--- config.mk ---
export PLATFORM = ihp-sg13g2
export DESIGN_NAME = conv_sequencer
export DESIGN_NICKNAME = d
export VERILOG_FILES = /design/src/rtl/conv_sequencer.sv
export SDC_FILE = /design/constraint.sdc
export NUM_CORES = 1
export LEC_CHECK = 0
export BUFFER_PORTS_ARGS = -buffer_cell sg13g2_buf_4
export CORE_AREA = 20 20 83 86
export DETAILED_ROUTE_END_ITERATION = 6
export DIE_AREA = 0 0 103 106
export PLACE_DENSITY_LB_ADDON = 0.05
export SETUP_SLACK_MARGIN = 0.3
export SLEW_MARGIN = 20
export SYNTH_ARGS = -nofsm -noshare
export SYNTH_HDL_FRONTEND = slang
export SYNTH_SLANG_ARGS = --single-unit
--- constraint.sdc ---
create_clock -name clk -period 1.17 [get_ports clk]
set_clock_uncertainty 0.1 [all_clocks]
set_input_delay 0.0585 -clock clk [delete_from_list [all_inputs] [get_ports clk]]
set_output_delay 0.0585 -clock clk [all_outputs]
set_load 0.005 [all_outputs]
--- src/rtl/conv_sequencer.sv ---
// Control FSM for a single convolution engine. It loads an x frame, then walks every
// output position issuing x/filter addresses and accumulator strobes, and hands out y results.
module conv_sequencer #(
  parameter int LENX  = 16,
  parameter int LENF  = 4,
  parameter int ADDRX = 4,
  parameter int ADDRF = 2
) (
  input  logic             clk,
  input  logic             reset,
  input  logic             s_valid_x,
  output logic             s_ready_x,
  output logic             x_wr_en,
  output logic [ADDRX-1:0] x_addr,
  output logic [ADDRF-1:0] f_addr,
  output logic             clr_acc,
  output logic             en_acc,
  output logic             m_valid_y,
  input  logic             m_ready_y,
  output logic             y_last
);

  if (LENX < LENF) begin : g_len_check
    $error("conv_sequencer: LENX must be >= LENF");
  end

  typedef enum logic [1:0] {
    S_LOAD    = 2'd0,
    S_COMPUTE = 2'd1,
    S_DRAIN   = 2'd2,
    S_OUTPUT  = 2'd3
  } state_e;

  localparam logic [ADDRX-1:0] LAST_WR  = ADDRX'(LENX - 1);
  localparam logic [ADDRX-1:0] LAST_POS = ADDRX'(LENX - LENF);
  localparam logic [ADDRF-1:0] LAST_TAP = ADDRF'(LENF - 1);

  state_e           state_q;
  logic [ADDRX-1:0] wr_cnt_q;
  logic [ADDRX-1:0] pos_q;
  logic [ADDRF-1:0] tap_q;
  logic             clr_acc_q;
  logic             en_acc_q;
  logic             m_valid_y_q;
  logic             y_last_q;

  // s_ready_x is gated by reset so that nothing looks ready while the block is held.
  assign s_ready_x = (state_q == S_LOAD) && reset;
  assign x_wr_en   = s_valid_x && s_ready_x;

  // tap_q parks on the last tap through DRAIN/OUTPUT, so the read addresses hold for free.
  assign x_addr    = (state_q == S_LOAD) ? wr_cnt_q : pos_q + ADDRX'(tap_q);
  assign f_addr    = tap_q;
  assign clr_acc   = clr_acc_q;
  assign en_acc    = en_acc_q;
  assign m_valid_y = m_valid_y_q;
  assign y_last    = y_last_q;

  // NOTE: every register here is state, so it is written with <= only; the async
  // reset clears all strobes at once, so no output can glitch while reset is held.
  always_ff @(posedge clk or negedge reset) begin
    if (!reset) begin
      state_q     <= S_LOAD;
      wr_cnt_q    <= '0;
      pos_q       <= '0;
      tap_q       <= '0;
      clr_acc_q   <= 1'b0;
      en_acc_q    <= 1'b0;
      m_valid_y_q <= 1'b0;
      y_last_q    <= 1'b0;
    end else begin
      // Read data lags the issued address by one cycle, hence the one-cycle enable delay.
      en_acc_q  <= (state_q == S_COMPUTE);
      clr_acc_q <= 1'b0;
      case (state_q)
        S_LOAD: begin
          if (x_wr_en) begin
            if (wr_cnt_q == LAST_WR) begin
              wr_cnt_q  <= '0;
              pos_q     <= '0;
              tap_q     <= '0;
              clr_acc_q <= 1'b1;
              state_q   <= S_COMPUTE;
            end else begin
              wr_cnt_q <= wr_cnt_q + ADDRX'(1);
            end
          end
        end
        S_COMPUTE: begin
          if (tap_q == LAST_TAP) begin
            state_q <= S_DRAIN;
          end else begin
            tap_q <= tap_q + ADDRF'(1);
          end
        end
        S_DRAIN: begin
          m_valid_y_q <= 1'b1;
          y_last_q    <= (pos_q == LAST_POS);
          state_q     <= S_OUTPUT;
        end
        S_OUTPUT: begin
          if (m_ready_y) begin
            m_valid_y_q <= 1'b0;
            y_last_q    <= 1'b0;
            if (pos_q == LAST_POS) begin
              state_q <= S_LOAD;
            end else begin
              pos_q     <= pos_q + ADDRX'(1);
              tap_q     <= '0;
              clr_acc_q <= 1'b1;
              state_q   <= S_COMPUTE;
            end
          end
        end
        default: state_q <= S_LOAD;
      endcase
    end
  end

endmodule

# [After elaboration in Yosys (flattened, before gate mapping)]
# Cells that the tools add are included.
[word_totals] mem_bits_ro=0 mem_count=0 word_cells=62 latchBits=0 ram_bits=0 reg_bits=16 in_bits=4 out_inout_bits=12
[classes] shifts=0 order_cmp=0 reduce_logical=11 muxes=27 n_bitwise=0 eq_ne=12 div=0 add_sub_neg=4 n_mul=0
[ops] cell="4-bit 2-to-1 mux" n=6
[ops] cell="2-bit 2-to-1 mux" n=9
[ops] cell="4-bit by 1-bit adder with 4-bit output (second input constant)" n=2
[ops] cell="4-bit equality test (second input constant)" n=2
[ops] cell="2-bit != test (second input constant)" n=4
[ops] cell="2-bit case mux with 4 select lines" n=1
[ops] cell="4-bit case mux with 2 select lines" n=1
[ops] cell="2-bit equality test (second input constant)" n=3
[ops] cell="1-bit 2-to-1 mux" n=6
[ops] cell="1-bit case mux with 2 select lines" n=3
[ops] cell="2-bit case mux with 3 select lines" n=1
[ops] cell="6-bit AND reduction" n=1
[ops] cell="5-bit AND reduction" n=1
[ops] cell="4-bit by 2-bit adder with 4-bit output" n=1
[ops] cell="2-bit by 1-bit != test with 1-bit output (second input constant)" n=2
[ops] cell="2-bit AND reduction" n=2
[ops] cell="4-bit AND reduction" n=1
[ops] cell="2-bit nonzero test" n=2
[ops] cell="3-bit nonzero test" n=1
[ops] cell="2-bit by 1-bit adder with 2-bit output (second input constant)" n=1
[ops] cell="2-bit by 1-bit equality test with 1-bit output (second input constant)" n=1
[ops] cell="1-bit logical AND" n=2
[ops] cell="2-bit zero test" n=1

# [Logic depth before layout (Yosys ltp)]
# Gate-level depths: netlist of the first run.
[depth] word_depth=5 ltp_mapped=5 ltp_nobuf=4

# [Least setup slack after synthesis of the first run]
# No wires, ideal clock.
[synth_path] path_type="register to register" startpoint="reg state_q[0]" endpoint="reg wr_cnt_q[3]" t_arrival_ps=727 synth_period_minus_slack_ps=950 setup_time_ps=122 slack_ps=220 path_stages_with_launch=6 path_cell_list="dfrbpq_1 > nor2_2 > and3_1 > buf_2 > nand4_1 > xnor2_1"
[synth_via] elab_chain_cells=4
[synth_lines] item="start: declaration" line="38" rtl="state_e state_q;"
[synth_lines] item="start signal: assignment" line="63" rtl="state_q <= S_LOAD;"
[synth_lines] item="start signal: assignment" line="83" rtl="state_q <= S_COMPUTE;"
[synth_lines] item="start signal: assignment" line="91" rtl="state_q <= S_DRAIN;"
[synth_lines] item="2-bit zero test" line="48" rtl="assign s_ready_x = (state_q == S_LOAD) && reset;"
[synth_lines] item="1-bit logical AND" line="48"
[synth_lines] item="1-bit logical AND" line="49" rtl="assign x_wr_en = s_valid_x && s_ready_x;"
[synth_lines] item="named net x_wr_en" line="13" rtl="output logic x_wr_en,"
[synth_lines] item="2-bit AND reduction (no source line)"
[synth_lines] item="end signal: assignment" line="85" rtl="wr_cnt_q <= wr_cnt_q + ADDRX'(1);"
[synth_lines] item="end: declaration" line="39" rtl="logic [ADDRX-1:0] wr_cnt_q;"
# The timed path passes the listed nets, and every way through them passes these cells.
# A chain may end at the register's enable or synchronous reset.

# [Worst setup path in the final report of the first run]
[layout_path] startpoint="reg pos_q[1]" endpoint="out x_addr[2]"
[layout_via] elab_chain_cells=2
[layout_lines] item="start: declaration" line="40" rtl="logic [ADDRX-1:0] pos_q;"
[layout_lines] item="start signal: assignment" line="108" rtl="pos_q <= pos_q + ADDRX'(1);"
[layout_lines] item="4-bit by 2-bit adder with 4-bit output" line="52" rtl="assign x_addr = (state_q == S_LOAD) ? wr_cnt_q : pos_q + ADDRX'(tap_q);"
[layout_lines] item="4-bit 2-to-1 mux" line="52"
[layout_lines] item="end: declaration" line="14" rtl="output logic [ADDRX-1:0] x_addr,"
# Every way passes these cells.

==> results.json, run 1 <==
{
  "tightest_slew_ns": 0.250,
  "slew_violations": 0,
  "layout_common_cells": "buf_1 (19), buf_4 (15), o21ai_1 (13), nand2_1 (11), buf_2 (11)",
  "die_w_um": 103,
  "cts_max_level": 2,
  "top_layer_used": "Metal5",
  "p_leak_uw": 0.116,
  "yosys.area.top_type_share_pct": 49.3,
  "crit_fanout": 4,
  "syn_inst": 98,
  "critical_path_arrival_ns": 0.90,
  "grt_setup_unrepaired": "yes",
  "nFillCells": 224,
  "grt_pass1_wl_um": 4710,
  "hp-class": "input pin to flip-flop",
  "seq_area_frac_synth_pct": 49.3,
  "ir_drop_v": 0.0163,
  "setup_viol": 0,
  "tns_ns": 0,
  "cts-root-buf": "buf_2",
  "drcViolationCount": 0,
  "syn_area_sq_um": 1590,
  "dp_hpwl_um": 2230,
  "wl_metal3_um": 1370,
  "wirelength_um": 3070,
  "area_growth_pct": 32.4,
  "setup_ws_ns": 0.116,
  "io_pins": 16,
  "status": "finished clean",
  "cts_buffers": 5,
  "cts_tree": "done",
  "start_util_pct": 42.1,
  "grt_pass1_vias": 798,
  "dp_slack_ns": 0.127,
  "wl_metal2_um": 1560,
  "gp_congestion": 0.483,
  "post_dp_cell_area_sq_um": 1820,
  "end_kind": "output pin",
  "clkLatencyLatePin_ns": 0.19,
  "grt_start_max_net_pins": 9,
  "timing.fmax_mhz": 948,
  "maxSlewHeadroom_pct": 90.0,
  "avgViaCountPerCell": 5.84,
  "drv_fanout": 0,
  "core_area_sq_um": 3770,
  "yosysTopAreaCell": "dfrbpq_1",
  "track_usage_pct": 4.10,
  "die-area_sq_um": 10900,
  "r2r-start": "pos_q[1]",
  "cp_data_required_time_ns": 1.01,
  "yosysUniqueCellTypes": 23,
  "vias": 823,
  "cts_buffer_depth": 2,
  "finalCriticalPeriod_ns": 1.05,
  "die_y_um": 106,
  "drive_above_1_share_pct": 34.8,
  "hold_violations": 0,
  "worstSetupStartpoint": "pos_q[1]",
  "dp.cells": 116,
  "rr_worst_depth": 5,
  "crit_path_start_kind": "flip-flop",
  "ff2ff_setup_slack_ns": 0.16,
  "ys_ff_latch": 16,
  "path_clk_slew_ns": 0.06,
  "syn_nets": 102,
  "power_density_nw_per_um2": 1140,
  "nets": 144,
  "whs_path_depth": 3,
  "overflow": 0,
  "final_area_sq_um": 2100,
  "dr.pass1.iters": 4,
  "tapCellCount": 0,
  "min_period_over_period_pct": 90.1,
  "antenna_left": 0,
  "port_buffers": 15,
  "diodes": 0,
  "grt_antenna_before_repair": 0,
  "clock_sinks": 16,
  "syn_area_per_cell_sq_um": 16.2,
  "worst-setup-path-type": "flip-flop to output pin",
  "synth_area_leaders": "dfrbpq_1 (49%), o21ai_1 (7.4%), xnor2_1 (7.3%), nand2_1 (6.4%), xor2_1 (3.7%)",
  "hold_path.startpoint": "m_ready_y",
  "wl_metal4_um": 115,
  "rows": 16,
  "cap_violations": 0,
  "wl_per_cell_um": 21.8,
  "yosys_warnings": 1,
  "drt-initial-drc-count": 70,
  "final_common_cell": "buf_1",
  "final_cells": 141
}
[sequential cells by signal (all words and copies together) (netlist names)]
register   flops
clr_acc        1
en_acc         1
f_addr         2
m_valid_y      1
pos_q          4
state_q        2
wr_cnt_q       4
y_last         1
[power by group]
| part | total [uW] | switching [uW] | internal (uW) |
|---|---|---|---|
| clock | 240 | 127 | 113 |
| combinational | 984 | 451 | 533 |
| sequential | 1180 | 118 | 1060 |
[cell type report]
type	instances	area, sq um	share of cell area, %
Timing Repair Buffer	40	452	21.5
Inverter	4	23.6	1.12
Clock buffer	8	67.1	3.19
Multi-Input combinational cell	73	760	36.1
Sequential cell	16	802	38.1
[routing by layer]
metal   vias up  track usage, %
Metal4        2               0
Metal5        -               0
Metal2      370            10.3
Metal3       22            6.65
Metal1      429               -
[cells in the mapped netlist]
library cell and instances:
a21o_1 3, a21oi_1 2, a22oi_1 3, and2_1 3, and3_1 2, and4_1 1
buf_1 1, buf_2 3, buf_8 1, dfrbpq_1 16, inv_1 4, nand2_1 14
nand2b_1 1, nand3_1 5, nand4_1 3, nor2_1 7, nor2_2 1, nor2b_1 1
nor3_1 1, o21ai_1 13, or2_1 1, xnor2_1 8, xor2_1 4
[per-stage QoR]
stage / power [uW] / util (%) / hold WS (ns)
3_3_place_gp: 2020 / 48.3 / 0.156
6_report: 2400 / 55.8 / 0.0504
4_1_cts: 2370 / 54.3 / 0.0382
2_1_floorplan: 1650 / - / 0.0555
3_5_place_dp: 2020 / 48.3 / 0.155
5_1_grt: 2560 / 55.8 / 0.0354
[worst max-delay path, stage by stage (launching register included)]
cell and delay, ns:
dfrbpq_2 0.21, a22oi_1 0.12, nor2_1 0.07, xnor2_1 0.10, o21ai_1 0.09, buf_4 0.11
[worst paths after layout]
kind,to
setup / recovery,x_addr[2]
hold / removal,y_last
setup reg to reg,pos_q[3]
hold reg to reg,wr_cnt_q[1]
max in group asynchronous,m_valid_y
min in group asynchronous,wr_cnt_q[3]
[repair_timing]
item / in CTS / in global routing
hold buffers: 1 / 0
pin swaps: 4 / 4
gates resized for setup: 17 / 8
setup buffers: 11 / 5
endpoints found under the hold margin: 1 / 0
setup endpoints to repair: 19 / 22
[logic make-up after synthesis]
| group | after synthesis | share of synthesized area (%) |
|---|---|---|
| AND/OR/NAND/NOR | 40 | 21.7 |
| AO/OA/AOI/OAI | 21 | 13.0 |
| flip-flops | 16 | 49.3 |
| XOR/XNOR | 12 | 11.0 |
| buffers and inverters | 9 | 5.02 |
Power figures use the tool's default switching activity.
==> inputs of run 2 (changes only) <==
--- a/config.mk
+++ b/config.mk
@@ -6,9 +6,8 @@
 export NUM_CORES = 1
 export LEC_CHECK = 0
 export BUFFER_PORTS_ARGS = -buffer_cell sg13g2_buf_4
-export CORE_AREA = 20 20 83 86
+export CORE_UTILIZATION = 37
 export DETAILED_ROUTE_END_ITERATION = 6
-export DIE_AREA = 0 0 103 106
 export PLACE_DENSITY_LB_ADDON = 0.05
 export SETUP_SLACK_MARGIN = 0.3
 export SLEW_MARGIN = 20
==> results.json, run 2 (synthesis gave the netlist of run 1 again) <==
{
  "crit_fanout": 4,
  "antenna_left": 0,
  "worst_path_max_delay_cell": "dfrbpq_2",
  "dp_hpwl_um": 2120,
  "cts-root-buf": "buf_2",
  "worst-setup-path-type": "flip-flop to output pin",
  "ir_drop_v": 0.00567,
  "critPathTopFamily": "flip-flops",
  "path_clk_slew_ns": 0.06,
  "slew_violations": 0,
  "avgViaCountPerCell": 5.85,
  "rr_worst_depth": 5,
  "end_kind": "output pin",
  "critical_path_arrival_ns": 0.94,
  "worst-path-buf-inv": 2,
  "p_clk_share_pct": 9.5,
  "cts_buffers": 5,
  "dr.pass1.iters": 4,
  "gp_congestion": 0.471,
  "dp_slack_ns": 0.162,
  "drv_fanout": 0,
  "die_w_um": 101,
  "cts_max_level": 2,
  "reg_top3": "pos_q x4, wr_cnt_q x4",
  "overflow": 0,
  "tns_ns": 0,
  "die-area_sq_um": 10100,
  "start_util_pct": 40.3,
  "die_y_um": 101,
  "grt_setup_unrepaired": "yes",
  "cp.depth": 5,
  "power_switching_uw": 766,
  "setup_viol": 0,
  "core_area_sq_um": 3950,
  "diodes": 0,
  "clkLatencyLatePin_ns": 0.20,
  "min_period_over_period_pct": 93.5,
  "status": "finished clean",
  "cts_tree": "done",
  "timing.fmax_mhz": 914,
  "grt_start_max_net_pins": 9,
  "wl_per_cell_um": 22.4,
  "hold_violations": 0,
  "seqPwrFrac_pct": 45.0,
  "cpPeakStageDelay_ns": 0.22,
  "maxSlewHeadroom_pct": 92.1,
  "finalCriticalPeriod_ns": 1.09,
  "path_cells": "buf_1 -> xnor2_1 -> xnor2_1 -> o21ai_1 -> buf_4",
  "drive_above_1_share_pct": 38.3,
  "final_common_cell": "buf_1",
  "setup_ws_ns": 0.0764,
  "clock_sinks": 16,
  "port_buffers": 15,
  "tightest_slew_ns": 0.199,
  "wirelength_um": 3340,
  "hp-class": "input pin to flip-flop",
  "swShare_pct": 29.3,
  "cpMostUsedCell": "xnor2_1",
  "pwr-share-comb_pct": 45.5,
  "layout_common_cells": "buf_1 (23), buf_4 (16), o21ai_1 (13), buf_2 (11), dfrbpq_2 (11)",
  "tapCellCount": 0,
  "whs_path_depth": 3,
  "crit_path_start_kind": "flip-flop",
  "area_growth_pct": 41.8,
  "cts_buffer_depth": 2,
  "drt-initial-drc-count": 84,
  "vias": 871,
  "grt_antenna_before_repair": 0,
  "grt_pass1_vias": 850,
  "p_int_uw": 1850,
  "cap_violations": 0,
  "io_pins": 16,
  "p_leak_uw": 0.123,
  "track_usage_pct": 4.99,
  "ff2ff_setup_slack_ns": 0.16,
  "nets": 152,
  "grt_pass1_wl_um": 5130,
  "power_density_nw_per_um2": 1160,
  "cp_data_required_time_ns": 1.01,
  "nFillCells": 214,
  "rows": 16,
  "drcViolationCount": 0
}
-- run 2: changes by cell type in the layout (fill, tap and decap cells not counted), moves of 2 or more --
cell / delta
buf_1: +4
buf_8: +2
nand2_1: -2
nand2_2: +2
-- run 2: final cells by class --
type | instances | area, sq um | share of cell area [%]
Sequential cell | 16 | 804 | 35.7
Timing Repair Buffer | 48 | 588 | 26.1
Inverter | 4 | 29.0 | 1.29
Clock buffer | 8 | 67.1 | 2.98
Multi-Input combinational cell | 73 | 766 | 34.0
-- run 2: through the flow --
| stage | area (sq um) | total power (uW) | hold slack [ns] | instances | util [%] |
|---|---|---|---|---|---|
| finish | 2250 | 2610 | 0.0291 | 149 | 57.1 |
| CTS | 2140 | 2470 | 0.0326 | 143 | 54.1 |
| floorplan | 1600 | 1650 | 0.0555 | 98 | - |
| detailed placement | 1820 | 2020 | 0.180 | 116 | 46.1 |
| global route | 2250 | 2760 | 0.0182 | 149 | 57.1 |
| global placement | 1820 | 2030 | 0.177 | 116 | 46.1 |
-- run 2: routing by layer --
metal	share of wire [%]	wire length [um]	track usage [%]	vias to the layer above
Metal5	0	0	0	-
Metal4	3.7	122	0	0
Metal3	46	1520	7.80	32
Metal2	51	1700	12.8	396
Metal1	-	-	-	443
-- run 2: worst reg2reg max path: cells and delay by family, from the launching register on --
| family | cells | stage delay [ns] |
|---|---|---|
| AND/OR/NAND/NOR | 3 | 0.36 |
| buffers and inverters | 1 | 0.10 |
| XOR/XNOR | 1 | 0.09 |
| flip-flops | 1 | 0.22 |
-- run 2: power by group through the flow --
stage / combinational (uW) / clock, uW / sequential [uW]
floorplan: 476 / 0 / 1170
global placement: 806 / 0 / 1230
detailed placement: 795 / 0 / 1220
CTS: 1060 / 243 / 1170
global route: 1300 / 277 / 1190
finish: 1190 / 248 / 1180
-- run 2: final timing paths --
path	endpoint	startpoint
worst min register to register	m_valid_y	m_valid_y
worst max-delay path	x_addr[1]	pos_q[1]
worst max register to register	wr_cnt_q[1]	state_q[1]
worst min-delay path	m_valid_y	m_ready_y
max in group asynchronous	wr_cnt_q[0]	reset
min in group asynchronous	state_q[1]	reset
-- run 2: what timing repair did --
| item | 4_1_cts | 5_1_grt |
|---|---|---|
| hold buffers | 1 | 0 |
| pin swaps | 10 | 10 |
| gates resized for setup | 24 | 15 |
| endpoints found under the setup margin | 19 | 22 |
| hold endpoints to repair | 4 | 0 |
| setup buffers | 18 | 6 |
==> inputs of run 3 (changes only) <==
--- a/config.mk
+++ b/config.mk
@@ -8,7 +8,6 @@
 export BUFFER_PORTS_ARGS = -buffer_cell sg13g2_buf_4
 export CORE_UTILIZATION = 37
 export DETAILED_ROUTE_END_ITERATION = 6
-export PLACE_DENSITY_LB_ADDON = 0.05
 export SETUP_SLACK_MARGIN = 0.3
 export SLEW_MARGIN = 20
 export SYNTH_ARGS = -nofsm -noshare
==> results.json, run 3 (synthesis gave the netlist of run 1 again) <==
{
  "status": "finished clean",
  "core_area_sq_um": 3950,
  "io_pins": 16,
  "tns_ns": 0,
  "layout_common_cells": "buf_1 (20), buf_2 (15), buf_4 (15), o21ai_1 (13)",
  "die_w_um": 101,
  "antenna_left": 0,
  "drcViolationCount": 0,
  "ir_drop_v": 0.00567,
  "wl_metal3_um": 1380,
  "rr_endpoint": "f_addr[0]",
  "top_layer_used": "Metal4",
  "vias": 835,
  "swShare_pct": 29.7,
  "cts-root-buf": "buf_2",
  "hold_violations": 0,
  "cts_tree": "done",
  "r2r-start": "pos_q[1]",
  "final_cells": 148,
  "crit_fanout": 4,
  "slew_violations": 0,
  "port_buffers": 15,
  "cts_buffer_depth": 2,
  "gp_congestion": 0.451,
  "post_dp_cell_area_sq_um": 1830,
  "overflow": 0,
  "drive_above_1_share_pct": 39.2,
  "path_clk_slew_ns": 0.06,
  "grt_setup_unrepaired": "yes",
  "end_kind": "flip-flop",
  "cap_violations": 0,
  "tapCellCount": 0,
  "dp_hpwl_um": 2150,
  "track_usage_pct": 4.99,
  "p_int_uw": 1790,
  "rr_worst_depth": 8,
  "power_density_nw_per_um2": 1150,
  "power_switching_uw": 759,
  "wl_metal4_um": 59,
  "final_area_sq_um": 2230,
  "maxSlewHeadroom_pct": 90.4,
  "cts_max_level": 2,
  "grt_pass1_vias": 880,
  "p_total_uw": 2550,
  "p_leak_uw": 0.123,
  "drt-initial-drc-count": 41,
  "wl_metal2_um": 1860,
  "clock_sinks": 16,
  "tightest_slew_ns": 0.240,
  "dp.cells": 117,
  "drv_fanout": 0,
  "seqPwrFrac_pct": 45.8,
  "wl_per_cell_um": 22.3,
  "whs_endpoint": "y_last",
  "final_common_cell": "buf_1",
  "diodes": 0,
  "crit_path_start_kind": "flip-flop",
  "dp_slack_ns": 0.154,
  "worst-setup-path-type": "flip-flop to flip-flop",
  "hold_path.startpoint": "m_ready_y",
  "timing.fmax_mhz": 900,
  "whs_path_depth": 3,
  "die_y_um": 101,
  "clkLatencyLatePin_ns": 0.19,
  "setup_viol": 0,
  "reg_top3": "pos_q x4, wr_cnt_q x4",
  "finalCriticalPeriod_ns": 1.11,
  "grt_pass1_wl_um": 5240,
  "hp-class": "input pin to flip-flop",
  "p_clk_share_pct": 9.4,
  "critical_path_arrival_ns": 1.07,
  "rows": 16,
  "cp_data_required_time_ns": 1.13,
  "pwr-share-comb_pct": 44.8,
  "nets": 151,
  "start_util_pct": 40.3,
  "grt_start_max_net_pins": 9,
  "avgViaCountPerCell": 5.64,
  "setup_ws_ns": 0.0585,
  "dr.pass1.iters": 4,
  "die-area_sq_um": 10100,
  "cts_buffers": 5,
  "area_growth_pct": 40.2,
  "ff2ff_setup_slack_ns": 0.06,
  "min_period_over_period_pct": 95.0,
  "grt_antenna_before_repair": 0,
  "wirelength_um": 3300
}
## run 3: critical path, cell delays in order (launching register included)
cell and delay [ns]:
dfrbpq_2 0.21, buf_1 0.08, buf_1 0.07, buf_1 0.07, buf_1 0.08, nor2_2 0.07
a21o_1 0.16, nand2_2 0.06, o21ai_1 0.08
## run 3: power groups by stage
stage	registers (uW)	clock network [uW]	logic (uW)
after global placement	1210	0	806
after CTS	1160	243	1070
after detailed placement	1220	0	807
final	1170	241	1140
after global routing	1180	269	1250
after floorplan	1170	0	476
## run 3: repair_timing
item,CTS,global route
hold buffers,1,0
endpoints found under the hold margin,1,0
gates cloned,0,0
resized for setup,25,10
pin swaps,12,6
setup endpoints to repair,18,20
setup buffers,21,1
## run 3: per-layer routing
| metal | vias up | global-route usage (%) |
|---|---|---|
| Metal2 | 373 | 12.9 |
| Metal3 | 17 | 7.73 |
| Metal5 | - | 0 |
| Metal4 | 0 | 0 |
| Metal1 | 445 | - |
## run 3: final cells by class
cell class | count | area, sq um
Inverter | 4 | 23.6
Clock buffer | 8 | 67.1
Fill cell | 226 | 1720
Sequential cell | 16 | 802
Timing Repair Buffer | 47 | 564
Multi-Input combinational cell | 73 | 771
## run 3: worst max-delay path by stage
stage	from	end	slack (ns)	depth (start not counted)
finish	pos_q[1]	f_addr[0]	0.06	8
global route	pos_q[1]	x_addr[3]	-0.06	5
CTS	f_addr[0]	x_addr[2]	0.08	5
detailed placement	state_q[1]	x_addr[0]	0.15	6
global placement	state_q[1]	x_addr[1]	0.19	6
floorplan	pos_q[0]	pos_q[3]	0.26	5
## run 3: stage by stage
step	hold WS, ns	utilization (%)
final	0.0564	56.4
after global routing	0.0540	56.4
after CTS	0.0504	54.9
after detailed placement	0.148	46.3
after global placement	0.149	46.3
after floorplan	0.0555	-
